### src/rtl/alu_status_flags.sv
// Status-flag register with masked writes, registered branch-condition evaluator
// and a small LIFO for saving/restoring flag context around interrupts.
module alu_status_flags #(
    parameter int unsigned STACK_DEPTH = 4,
    parameter int unsigned PTR_W       = $clog2(STACK_DEPTH) + 1
) (
    input  logic             clk_i,
    input  logic             rst_i,
    input  logic [3:0]       flag_in_i,
    input  logic             flag_we_i,
    input  logic [3:0]       flag_mask_i,
    input  logic             cond_req_i,
    input  logic [3:0]       cond_code_i,
    input  logic             push_i,
    input  logic             pop_i,
    output logic [3:0]       flags_o,
    output logic             cond_valid_o,
    output logic             cond_taken_o,
    output logic [PTR_W-1:0] stack_depth_o,
    output logic             stack_full_o,
    output logic             stack_empty_o,
    output logic             stack_err_o
);

    localparam int unsigned IdxW = PTR_W - 1;

    logic [3:0]       flags_q, flags_d;
    logic             cond_valid_q;
    logic             cond_taken_q, cond_taken_d;
    logic [PTR_W-1:0] depth_q, depth_d;
    logic             err_q, err_d;
    logic [3:0]       stack_mem [STACK_DEPTH];

    logic             full, empty;
    logic             push_ok, pop_ok;
    logic [IdxW-1:0]  wr_idx, rd_idx;
    logic [3:0]       base_flags;

    assign full   = (depth_q == PTR_W'(STACK_DEPTH));
    assign empty  = (depth_q == '0);
    assign wr_idx = depth_q[IdxW-1:0];
    assign rd_idx = IdxW'(depth_q - 1'b1);

    // Simultaneous push and pop cancel each other and raise no error.
    assign push_ok = push_i && !pop_i && !full;
    assign pop_ok  = pop_i && !push_i && !empty;

    // Next-state flags: popped context under masked ALU write; depth and sticky error.
    always_comb begin
        base_flags = pop_ok ? stack_mem[rd_idx] : flags_q;
        flags_d    = flag_we_i ? ((flag_in_i & flag_mask_i) | (base_flags & ~flag_mask_i))
                               : base_flags;
        depth_d    = depth_q;
        if (push_ok) begin
            depth_d = depth_q + 1'b1;
        end else if (pop_ok) begin
            depth_d = depth_q - 1'b1;
        end
        err_d = err_q;
        if ((push_i && !pop_i && full) || (pop_i && !push_i && empty)) begin
            err_d = 1'b1;
        end
    end

    // Condition evaluation on next-state flags so a same-cycle write or pop is bypassed.
    always_comb begin
        logic n, z, c, v;
        {n, z, c, v} = flags_d;
        cond_taken_d = cond_taken_q;
        if (cond_req_i) begin
            unique case (cond_code_i)
                4'd0:    cond_taken_d = z;
                4'd1:    cond_taken_d = !z;
                4'd2:    cond_taken_d = c;
                4'd3:    cond_taken_d = !c;
                4'd4:    cond_taken_d = n;
                4'd5:    cond_taken_d = !n;
                4'd6:    cond_taken_d = v;
                4'd7:    cond_taken_d = !v;
                4'd8:    cond_taken_d = c && !z;
                4'd9:    cond_taken_d = !c || z;
                4'd10:   cond_taken_d = (n == v);
                4'd11:   cond_taken_d = (n != v);
                4'd12:   cond_taken_d = !z && (n == v);
                4'd13:   cond_taken_d = z || (n != v);
                4'd14:   cond_taken_d = 1'b1;
                default: cond_taken_d = 1'b0;
            endcase
        end
    end

    // Control state with synchronous reset.
    always_ff @(posedge clk_i) begin
        if (rst_i) begin
            flags_q      <= '0;
            cond_valid_q <= 1'b0;
            cond_taken_q <= 1'b0;
            depth_q      <= '0;
            err_q        <= 1'b0;
        end else begin
            flags_q      <= flags_d;
            cond_valid_q <= cond_req_i;
            cond_taken_q <= cond_taken_d;
            depth_q      <= depth_d;
            err_q        <= err_d;
        end
    end

    // Stack storage saves pre-write flags; contents need no reset.
    always_ff @(posedge clk_i) begin
        if (!rst_i && push_ok) begin
            stack_mem[wr_idx] <= flags_q;
        end
    end

    assign flags_o       = flags_q;
    assign cond_valid_o  = cond_valid_q;
    assign cond_taken_o  = cond_taken_q;
    assign stack_depth_o = depth_q;
    assign stack_full_o  = full;
    assign stack_empty_o = empty;
    assign stack_err_o   = err_q;

endmodule

### config.mk
export PLATFORM = asap7
export DESIGN_NAME = alu_status_flags
export DESIGN_NICKNAME = d
export VERILOG_FILES = /design/src/rtl/alu_status_flags.sv
export SDC_FILE = /design/constraint.sdc
export NUM_CORES = 1
export LEC_CHECK = 0
export BUFFER_PORTS_ARGS = -buffer_cell BUFx2_ASAP7_75t_R
export CAP_MARGIN = 20
export CORE_MARGIN = 2.5
export CORE_UTILIZATION = 51
export CORNER = TC
export DETAILED_ROUTE_END_ITERATION = 12
export GPL_ROUTABILITY_DRIVEN = 0
export PLACE_DENSITY = 0.74
export SYNTH_ARGS = -nofsm -noshare
export SYNTH_HDL_FRONTEND = slang
export SYNTH_SLANG_ARGS = --single-unit
export TNS_END_PERCENT = 1
### constraint.sdc
# times in ps, capacitances in fF
create_clock -name clk_i -period 295 [get_ports clk_i]
set_input_delay 29.5 -clock clk_i [delete_from_list [all_inputs] [get_ports clk_i]]
set_output_delay 29.5 -clock clk_i [all_outputs]
set_load 10 [all_outputs]
# Yosys cells after proc, flatten, opt, wreduce, memory -nomap -nowiden
# Memory sizes are Yosys's and may differ from the RTL's.
# Cells that the tools add are included.
[word_totals]
output_inout_bits = 12
regBits = 10
wordCells = 60
ram_bits = 16
in_bits = 18
mem_count = 1
[mem_list]
columns = ["name", "depth", "width", "rd", "rd_clocked_by_memory_dff", "write_ports", "line", "source"]
rows = [
  ["stack_mem", 4, 4, 1, 0, 1, "32", "logic [3:0] stack_mem [STACK_DEPTH];"],
]
[classes]
muxes = 7
reduce_logical = 24
n_bitwise = 4
eq_ne = 17
add_sub_neg = 2
[ops]
columns = ["op", "count"]
rows = [
  ["4-bit equality test (second input constant)", 7],
  ["4-bit by 3-bit equality test with 1-bit output (second input constant)", 4],
  ["1-bit one-hot mux with 15 select lines", 1],
  ["1-bit logical AND", 9],
  ["1-bit zero test", 9],
  ["4-bit AND", 2],
  ["4-bit by 2-bit equality test with 1-bit output (second input constant)", 2],
  ["4-bit 2-to-1 mux", 2],
  ["3-bit 2-to-1 mux", 2],
  ["4-bit by 1-bit equality test with 1-bit output (second input constant)", 1],
  ["4-bit zero test", 1],
  ["4-bit NOT", 1],
  ["4-bit bitwise OR", 1],
  ["3-bit by 1-bit adder with 3-bit output (second input constant)", 1],
  ["3-bit equality test (second input constant)", 1],
  ["3-bit zero test", 1],
  ["1-bit logical OR", 3],
  ["3-bit by 1-bit subtractor with 3-bit output (second input constant)", 1],
  ["1-bit 2-to-1 mux", 2],
  ["2-bit nonzero test", 1],
  ["1-bit equality test", 1],
  ["1-bit inequality test", 1],
]

# Depth between registers and ports, before layout
# Gate-level depths: netlist of the first run.
[depth]
word_depth = 10
ltp_mapped = 9
mapped_depth_nobuf = 7

# Least setup slack after synthesis of the first run
# Ideal clock, no wire load.
[synth_timing]
path_type = "register to register"
startpoint = "reg depth_q[1], in the netlist stack_depth_o[1]"
endpoint = "reg cond_taken_q, in the netlist cond_taken_o"
t_arrival_ps = 324.0
setup_slack_ps = -48.8
period_less_slack_ps = 343.8
stages_incl_launch_ff = 10
setup_time_ps = 19.8
n_path_buf = 2
cell_sequence = "DFFHQNx1 -> BUFx4f -> AND3x2 -> OR3x1 -> BUFx6f -> NAND3x1 -> OA211x2 -> XOR2x2 -> AO221x1 -> OA31x2"
[synth_between]
elab_chain_cells = 10
elab_cells_between_ends = 20
[synth_rtl]
columns = ["element", "line", "source"]
rows = [
  ["start: declaration", "30", "logic [PTR_W-1:0] depth_q, depth_d;"],
  ["start signal: assignment", "104", "depth_q <= depth_d;"],
  ["3-bit zero test (*)", "40", "assign empty = (depth_q == '0);"],
  ["net stack_empty_o", "21", "output logic stack_empty_o,"],
  ["1-bit zero test (*)", "46", "assign pop_ok = pop_i && !push_i && !empty;"],
  ["1-bit logical AND (*)", "46", ""],
  ["4-bit 2-to-1 mux (*)", "50", "base_flags = pop_ok ? stack_mem[rd_idx] : flags_q;"],
  ["4-bit AND", "51", "flags_d = flag_we_i ? ((flag_in_i & flag_mask_i) | (base_flags & ~flag_mask_i))"],
  ["4-bit bitwise OR", "51", ""],
  ["4-bit 2-to-1 mux (*)", "51", ""],
  ["1-bit inequality test (tied with other cells)", "83, 85", ""],
  ["1-bit logical OR (tied with other cells)", "85", "4'd13: cond_taken_d = z || (n != v);"],
  ["1-bit one-hot mux with 15 select lines (*)", "71", "unique case (cond_code_i)"],
  ["end signal: assignment", "103", "cond_taken_q <= cond_taken_d;"],
  ["end: declaration", "29", "logic cond_taken_q, cond_taken_d;"],
]
# Mark *: on every way through the listed nets, which the timed path passes. The rest lies on a longest branch.
# A chain may end at the register's enable or synchronous reset.

# Worst setup path after layout of the first run
[layout_timing]
startpoint = "reg depth_q[1], in the netlist stack_depth_o[1]"
endpoint = "reg cond_taken_q, in the netlist cond_taken_o"
[layout_between]
elab_chain_cells = 10
elab_cells_between_ends = 20
[layout_rtl]
columns = ["element", "line"]
rows = [
  ["branches (longest 3 deep; another with memory 4 x 4 bit)", "n/a"],
  ["4-bit 2-to-1 mux (*)", "50"],
  ["4-bit AND", "51"],
  ["4-bit bitwise OR", "51"],
  ["4-bit 2-to-1 mux (*)", "51"],
  ["1-bit inequality test (tied with other cells)", "83, 85"],
  ["1-bit logical OR (tied with other cells)", "85"],
  ["1-bit one-hot mux with 15 select lines (*)", "71"],
]
# Every way passes the cells marked *.

==> results of run 1 <==
==> final timing paths <==
check,startpoint,endpoint,cells after the start
min,rst_i,flags_o[2]$_SDFF_PP0_,3
min reg2reg,stack_mem[2][2]$_DFFE_PP_,stack_mem[2][2]$_DFFE_PP_,2
max,stack_depth_o[1]$_SDFFE_PP0P_,cond_taken_o$_SDFFE_PP0P_,8
max reg2reg,stack_depth_o[1]$_SDFFE_PP0P_,cond_taken_o$_SDFFE_PP0P_,8
==> cells by family after synthesis <==
family / after synthesis
simple gates: 78
compound gates: 52
buf+inv: 44
flops: 26
xor+xnor: 4
==> where the power goes <==
group	leakage, nW	total [mW]	switching [mW]	internal, mW
combinational	19.2	0.110	0.0523	0.0575
clock	0.205	0.0401	0.0294	0.0107
sequential	5.85	0.148	0.0145	0.134
==> metal layers <==
layer | up-vias | routed length (um)
M3 | 111 | 260
M4 | 22 | 51
M2 | 1017 | 194
M5 | 0 | 26
M1 | 780 | -
M6 | 0 | 0
M7 | - | 0
==> sequential cells by signal, summed over array words and instances, names as in the netlist <==
| name | flops |
|---|---|
| cond_taken_o | 1 |
| stack_depth_o | 3 |
| stack_err_o | 1 |
| stack_mem | 16 |
| flags_o | 4 |
| cond_valid_o | 1 |
==> worst register-to-register path, stage delays in order (launching register included) <==
cell,delay [ps]
DFFHQNx1,70
BUFx6f,28
NAND2x1,10
OA211x2,35
OR4x1,41
OA211x2,41
XOR2x2,37
AO221x1,27
OA31x2,26
==> final cells by class <==
class	count	area [um2]	share of cell area
sequential	26	7.58	0.263
timing repair buffer	50	4.10	0.142
multi-input combinational	134	14.2	0.491
tap	48	1.40	0.0485
clock buffer	3	0.219	0.00758
inverter	31	1.39	0.0480
==> what timing repair did <==
action | CTS | global route
cloned | 0 | 0
endpoints found under the setup margin | 1 | 1
resized for setup | 0 | 0
endpoints found under the hold margin | 2 | 0
hold buffers | 2 | 0
==> per-stage QoR <==
| stage | setup TNS [ps] | hold slack, ps |
|---|---|---|
| 2_1_floorplan | -46.2 | 26.9 |
| 3_3_place_gp | -23.0 | 54.2 |
| 3_5_place_dp | -27.5 | 54.9 |
| 4_1_cts | -29.3 | 7.87 |
| 5_1_grt | -39.0 | 7.02 |
| 6_report | -30.9 | 8.54 |
==> cell usage in the layout, fill, tap and decap left out, drive strengths merged <==
cell type   n
AND2       11
AND3        9
AND4        3
AO21        2
AO221       2
AO32        2
AOI21       3
AOI211      1
AOI22       1
BUF        53
DFFHQN     26
INV        31
NAND2      28
NAND3       2
NOR2        3
NOR3        3
OA21       22
OA211      14
OA31        1
OAI21       4
OR3         7
OR4         8
OR5         4
XNOR2       1
XOR2        3
==> results.toml, run 1 <==
[setup_path]
cp-end-kind = "flop"
crit_path_start_kind = "flop"
cp_top_family = "compound AO/OA/AOI/OAI gates"
slowest_stage = "DFFHQNx1"
critPathBufInv = 1
crit_path_max_fanout = 9
arrival_ps = 365
path_class = "reg2reg"
cpPeakStageDelay_ps = 70
rrSetupSlack_ps = -31
crit_path_frequent_cell = "OA211x2"
cp.required_ps = 334
crit_chain = "BUFx6f -> NAND2x1 -> OA211x2 -> OR4x1 -> OA211x2 -> XOR2x2 -> AO221x1 -> OA31x2"

[power]
pwr_density_cell_nw_per_um2 = 10300
vdd_ir_drop_max_v = 0.00196
leakagePower_nw = 25.3
p_total_mw = 0.298

[clocking]
cts_root_buf = "BUFx2"
cts.sinks = 26
cts_tree = "done"
cts.path.max_buffers = 2
cts_buffers = 3
insertion_delay_ps = 50
clk_transition_reported_paths_ps = 41
cts_setup_buffers = 0
htree_num_levels = 1

[drt]
drt-total-wl_um = 533
firstDrtPassIters = 4
via_per_inst = 6.61
drt_iter0_drc = 23
vias = 1930
avgRoutedWirePerCell_um = 1.83
route.detailed.drc = 0
ant_nets = 0

[synthesis]
synth_flop_cell = "DFFHQNx1"
post-synth-top-area-cell = "DFFHQNx1"
synth-xor-area-share = 0.0266
synth-compound-area-share = 0.246
yosys-top-cells-count = "30 x INVx1, 28 x NAND2x1, 26 x DFFHQNx1, 22 x OA21x2, 14 x OA211x2"
synth_cell_types = 30
yosysWarnings = 1
syn_inst = 204
synth-adder-area-share = 0
syn_nets = 222
synth_comb_area_leader = "simple AND/OR/NAND/NOR gates"
avgSynthCellArea_um2 = 0.118
synth.most_common_cell = "INVx1"
ys_async_sr_fraction = 0
ys_ff_latch = 26
ys_top_cells_by_area = "DFFHQNx1 31%, NAND2x1 10%, OA21x2 9.3%, OA211x2 6.8%, INVx1 5.4%"
synth_top_area_frac = 0.315
synth_simple_gate_area_frac = 0.311
syn-cell-area_um2 = 24.1
yosysSeqAreaShare = 0.315

[floorplan]
pin_count = 30
start_util = 0.546
fp.dieW_um = 11.9
dieArea_um2 = 141
die_h_um = 11.9
rows = 24
fp.coreArea_um2 = 44.1

[global_route]
grt_max_degree = 17
grt_pass1_wl_um = 847
grt_use_total = 0.0466
grtUsagem4 = 0.0145
grt_remaining_overflow = 0
grt_pass1_vias = 1797
gr-max-usage-layer = "M2"
grtUsagem3 = 0.0969
use_m2 = 0.0984

[placement]
pre_cts_ws_ps = -27.5
post-dp-hpwl_um = 436
io_buffers = 29
dp_cells = 287
placed_cell_area_um2 = 28.5

[min_path]
hold_class = "in2reg"

[timing]
clock-skew-final_ps = 4.24
post-route-worst-setup-slack_ps = -30.9
timing.slew.headroom = 0.766
finalSetupViolations = 1
hold_viol = 0
drv_slew = 0
finalCritPeriodShare = 1.10
fin_crit_ps = 326
worst_pin_slew_ps = 74.8
rsz0062_at_grt = "yes"
max_freq_ghz = 3.07

[finish]
nets = 264
final_core_util = 0.654
drive_gt1_frac = 0.439
synthToLayoutAreaGrowth_pct = 19.7
fin_area_um2 = 28.8
fillers = 240
diodes = 0
final_cells = 292

[outcome]
violations = "setup timing"
status = "finished with violations"

[job]
maxCapViolations = 0
No activity file was read; power rests on OpenSTA's default activity.
==> run 2: changes to the inputs <==
--- a/config.mk
+++ b/config.mk
@@ -7,12 +7,14 @@
 export LEC_CHECK = 0
 export BUFFER_PORTS_ARGS = -buffer_cell BUFx2_ASAP7_75t_R
 export CAP_MARGIN = 20
+export CELL_PAD_IN_SITES_DETAIL_PLACEMENT = 1
+export CELL_PAD_IN_SITES_GLOBAL_PLACEMENT = 1
 export CORE_MARGIN = 2.5
-export CORE_UTILIZATION = 51
+export CORE_UTILIZATION = 40
 export CORNER = TC
 export DETAILED_ROUTE_END_ITERATION = 12
 export GPL_ROUTABILITY_DRIVEN = 0
-export PLACE_DENSITY = 0.74
+export PLACE_DENSITY = 0.75
 export SYNTH_ARGS = -nofsm -noshare
 export SYNTH_HDL_FRONTEND = slang
 export SYNTH_SLANG_ARGS = --single-unit
==> results.toml, run 2 (synthesized netlist as in run 1, its figures left out) <==
[finish]
seqCellArea_um2 = 7.58
layout_commonest_cell = "BUFx2"
final_cell_mix = "34 x BUFx2, 30 x INVx1, 28 x NAND2x1"
diodes = 0
multi_input_area_um2 = 14.2
drive_gt1_frac = 0.445
largest_reg_flops = 16
synthToLayoutAreaGrowth_pct = 21.2
max_flop_register = "stack_mem"
nets = 267
fillers = 434

[power]
swShare = 0.328
leakagePower_nw = 25.6
p_total_mw = 0.299
power_frac_seq = 0.493
p_clk_frac = 0.141
p_switching_mw = 0.0980
vdd_ir_drop_max_v = 0.00215
pwr_density_cell_nw_per_um2 = 10200
p_comb_frac = 0.366
p_int_mw = 0.201

[clocking]
clk_transition_reported_paths_ps = 45
insertion_delay_ps = 51
htree_num_levels = 1
cts_buffers = 3
cts_tree = "done"
cts_root_buf = "BUFx2"
cts.sinks = 26
cts.path.max_buffers = 2

[setup_path]
arrival_ps = 371
crit_path_start_kind = "flop"
cpPeakStageDelay_ps = 71
critPathBufInv = 1
path_class = "reg2reg"
slowest_stage = "DFFHQNx1"
cp_top_family = "compound AO/OA/AOI/OAI gates"
crit_path_frequent_cell = "OA211x2"
reg2regPathDepth = 8
cp-end-kind = "flop"
crit_chain = "BUFx6f -> NAND2x1 -> OA211x2 -> OR4x1 -> OA211x2 -> XOR2x2 -> AO221x1 -> OA31x2"
worst-path-stages = 8
crit_start = "stack_depth_o[1]$_SDFFE_PP0P_"
crit_path_max_fanout = 11
reg2reg_from = "stack_depth_o[1]$_SDFFE_PP0P_"
cp.required_ps = 341

[job]
maxCapViolations = 0

[timing]
rsz0062_at_grt = "yes"
finalSetupViolations = 1
max_freq_ghz = 3.08
whs_ps = 7.39
drv_slew = 0
hold_viol = 0
post-route-worst-setup-slack_ps = -29.5
finalCritPeriodShare = 1.10
worst_pin_slew_ps = 74.3
clock-skew-final_ps = 5.73
timing.slew.headroom = 0.768
setup-tns-final_ps = -29.5
fin_crit_ps = 324

[min_path]
min-delay-start = "rst_i"
hold_depth = 3
hold_class = "in2reg"

[drt]
ant_nets = 0
m3WireLength_um = 275
via_per_inst = 6.26
wl_m2_um = 208
dr_wl_m4_um = 43
avgRoutedWirePerCell_um = 1.86
firstDrtPassIters = 3
drt-total-wl_um = 560
drt_iter0_drc = 43
route.detailed.drc = 0
vias = 1884

[global_route]
grt_max_degree = 14
grt_pass1_wl_um = 869
grt_remaining_overflow = 0
grt_pass1_vias = 1862
grt_use_total = 0.0408

[placement]
post-dp-hpwl_um = 461
io_buffers = 29

[floorplan]
fp.dieW_um = 12.8
pin_count = 30
fp.coreArea_um2 = 55.9
rows = 27
start_util = 0.431
die_h_um = 12.8
dieArea_um2 = 163

[outcome]
status = "finished with violations"
violations = "setup timing"
[run 2: final timing paths]
kind	slack, ps	endpoint
setup / recovery	-29	cond_taken_o$_SDFFE_PP0P_
hold / removal	7	flags_o[2]$_SDFF_PP0_
hold reg to reg	64	stack_mem[2][3]$_DFFE_PP_
setup reg to reg	-29	cond_taken_o$_SDFFE_PP0P_
[run 2: what timing repair did]
action	CTS	global route
setup buffers	0	0
hold buffers	2	0
resized for setup	0	1
hold endpoints to repair	2	0
endpoints found under the setup margin	1	1
[run 2: tightest hold or removal path, stage by stage]
cell and delay, ps:
BUFx2 13, BUFx2 23, NOR2x1 14
[run 2: area by class of cell]
type | instances | area share
clock buffer | 3 | 0.00749
inverter | 31 | 0.0475
multi-input combinational | 134 | 0.485
sequential | 26 | 0.260
tap | 54 | 0.0539
timing repair buffer | 53 | 0.146
[run 2: per-stage QoR]
stage / cell area [um2] / worst slack (ps) / cells / util
2_1_floorplan: 24.2 / -43.0 / 204 / -
3_3_place_gp: 28.8 / -27.5 / 296 / 0.515
3_5_place_dp: 28.8 / -29.4 / 296 / 0.515
4_1_cts: 29.2 / -28.4 / 301 / 0.522
5_1_grt: 29.2 / -37.7 / 301 / 0.522
6_report: 29.2 / -29.5 / 301 / 0.522
[run 2: routing by layer]
metal | part of all wire | GRT usage
M7 | 0 | 0
M6 | 0 | 0
M5 | 0.059 | 0.0197
M4 | 0.077 | 0.0145
M3 | 0.49 | 0.0854
M2 | 0.37 | 0.0781
[run 2: power groups by stage]
stage               Combinational [mW]  Clock [mW]  Sequential, mW
detailed placement               0.109           0           0.152
global placement                 0.108           0           0.152
floorplan                       0.0873           0           0.151
CTS                              0.110      0.0424           0.148
global route                     0.115      0.0453           0.149
finish                           0.110      0.0420           0.147
==> run 3: changes to the inputs <==
--- a/config.mk
+++ b/config.mk
@@ -10,11 +10,11 @@
 export CELL_PAD_IN_SITES_DETAIL_PLACEMENT = 1
 export CELL_PAD_IN_SITES_GLOBAL_PLACEMENT = 1
 export CORE_MARGIN = 2.5
-export CORE_UTILIZATION = 40
+export CORE_UTILIZATION = 25
 export CORNER = TC
 export DETAILED_ROUTE_END_ITERATION = 12
 export GPL_ROUTABILITY_DRIVEN = 0
-export PLACE_DENSITY = 0.75
+export PLACE_DENSITY = 0.51
 export SYNTH_ARGS = -nofsm -noshare
 export SYNTH_HDL_FRONTEND = slang
 export SYNTH_SLANG_ARGS = --single-unit
==> results.toml, run 3 (synthesized netlist as in run 1, its figures left out) <==
[min_path]
hold_class = "in2reg"

[power]
vdd_ir_drop_max_v = 0.00249
pwr_density_cell_nw_per_um2 = 10400
p_total_mw = 0.307
leakagePower_nw = 25.4

[setup_path]
cp-end-kind = "flop"
rrSetupSlack_ps = -31
crit_path_max_fanout = 10
crit_start = "stack_depth_o[1]$_SDFFE_PP0P_"
reg2reg_from = "stack_depth_o[1]$_SDFFE_PP0P_"
cp_top_family = "compound AO/OA/AOI/OAI gates"
reg2regPathDepth = 8
critPathBufInv = 1
arrival_ps = 374
rr_endpoint = "cond_taken_o$_SDFFE_PP0P_"
cp.required_ps = 343
crit_chain = "BUFx6f -> NAND2x1 -> OA211x2 -> OR4x1 -> OA211x2 -> XOR2x2 -> AO221x1 -> OA31x2"
crit_path_frequent_cell = "OA211x2"
path_class = "reg2reg"
cpPeakStageDelay_ps = 72
slowest_stage = "DFFHQNx1"
worst-path-stages = 8
crit_path_end = "cond_taken_o$_SDFFE_PP0P_"
crit_path_start_kind = "flop"

[floorplan]
fp.dieW_um = 14.8
start_util = 0.261
die_h_um = 14.8
rows = 35
pin_count = 30
dieArea_um2 = 219
fp.coreArea_um2 = 92.4

[drt]
avgRoutedWirePerCell_um = 1.89
vias = 1891
via_per_inst = 5.95
route.detailed.drc = 0
drt_iter0_drc = 46
firstDrtPassIters = 3
drt-total-wl_um = 602
ant_nets = 0

[clocking]
cts.sinks = 26
cts_buffers = 3
cts_tree = "done"
insertion_delay_ps = 54
cts.path.max_buffers = 2
cts_root_buf = "BUFx2"
htree_num_levels = 1
clk_transition_reported_paths_ps = 48

[timing]
hold_viol = 0
finalSetupViolations = 1
fin_crit_ps = 326
worst_pin_slew_ps = 75.0
finalCritPeriodShare = 1.11
max_freq_ghz = 3.07
drv_slew = 0
clock-skew-final_ps = 4.94
timing.slew.headroom = 0.766
post-route-worst-setup-slack_ps = -31.1
rsz0062_at_grt = "yes"

[global_route]
grt_remaining_overflow = 0
grt_max_degree = 16
grt_pass1_wl_um = 943
grt_pass1_vias = 1810
grt_use_total = 0.0335

[placement]
placed_cell_area_um2 = 29.2
post-dp-hpwl_um = 481
io_buffers = 29

[outcome]
violations = "setup timing"
status = "finished with violations"

[finish]
largest_reg_flops = 16
final_core_util = 0.322
fin_area_um2 = 29.7
diodes = 0
max_flop_register = "stack_mem"
drive_gt1_frac = 0.448
synthToLayoutAreaGrowth_pct = 23.3
final_cell_mix = "34 x BUFx2, 30 x INVx1, 28 x NAND2x1"
layout_commonest_cell = "BUFx2"
nets = 267

[job]
maxCapViolations = 0
run 3: cell types whose count changed in the layout (fill, tap and decap cells not counted):
cell / change
BUFx4f: -1
BUFx3: +1
INVx3: +1
run 3: cell type report:
class	count	area (um2)
clock buffer	3	0.219
clock inverter	1	0.0729
fill	553	62.7
inverter	31	1.39
multi-input combinational	134	14.2
sequential	26	7.58
tap	70	2.04
timing repair buffer	53	4.24
run 3: what timing repair did:
action | 4_1_cts | 5_1_grt
setup endpoints to repair | 1 | 1
setup buffers | 1 | 0
gates resized for setup | 0 | 0
hold buffers | 2 | 0
hold endpoints to repair | 2 | 0
run 3: through the flow:
step | std cells | setup slack [ps] | hold slack [ps] | setup TNS [ps]
floorplan | 204 | -43.0 | 26.9 | -46.2
global placement | 311 | -30.5 | 55.8 | -30.5
detailed placement | 311 | -32.9 | 55.8 | -32.9
CTS | 318 | -31.0 | 3.67 | -31.0
global route | 318 | -38.6 | 3.79 | -38.6
finish | 318 | -31.1 | 4.72 | -31.1
run 3: worst min-delay path by stage:
stage | start | to | cells after the start
global route | rst_i | flags_o[2]$_SDFF_PP0_ | 3
CTS | rst_i | flags_o[2]$_SDFF_PP0_ | 3
global placement | rst_i | flags_o[2]$_SDFF_PP0_ | 2
floorplan | rst_i | flags_o[2]$_SDFF_PP0_ | 1
detailed placement | rst_i | flags_o[2]$_SDFF_PP0_ | 2
finish | rst_i | flags_o[2]$_SDFF_PP0_ | 3
run 3: routing by layer:
layer / track usage / vias to the layer above / wire length [um]
M5: 0.00761 / 0 / 18
M4: 0.0146 / 17 / 45
M6: 0 / 0 / 0
M7: 0 / - / 0
M1: - / 787 / -
M2: 0.0789 / 1020 / 279
M3: 0.0619 / 67 / 258
run 3: power by group:
| part | internal, mW | total, mW | switching, mW |
|---|---|---|---|
| Clock | 0.0121 | 0.0469 | 0.0348 |
| Sequential | 0.133 | 0.147 | 0.0130 |
| Combinational | 0.0600 | 0.114 | 0.0541 |
run 3: worst register-to-register path: cells and delay by family (launching register included):
family | cells | stage delay [ps]
buffers and inverters | 1 | 28
AO/OA/AOI/OAI | 4 | 130
AND/OR/NAND/NOR | 2 | 54
XOR/XNOR | 1 | 37
flip-flops | 1 | 72
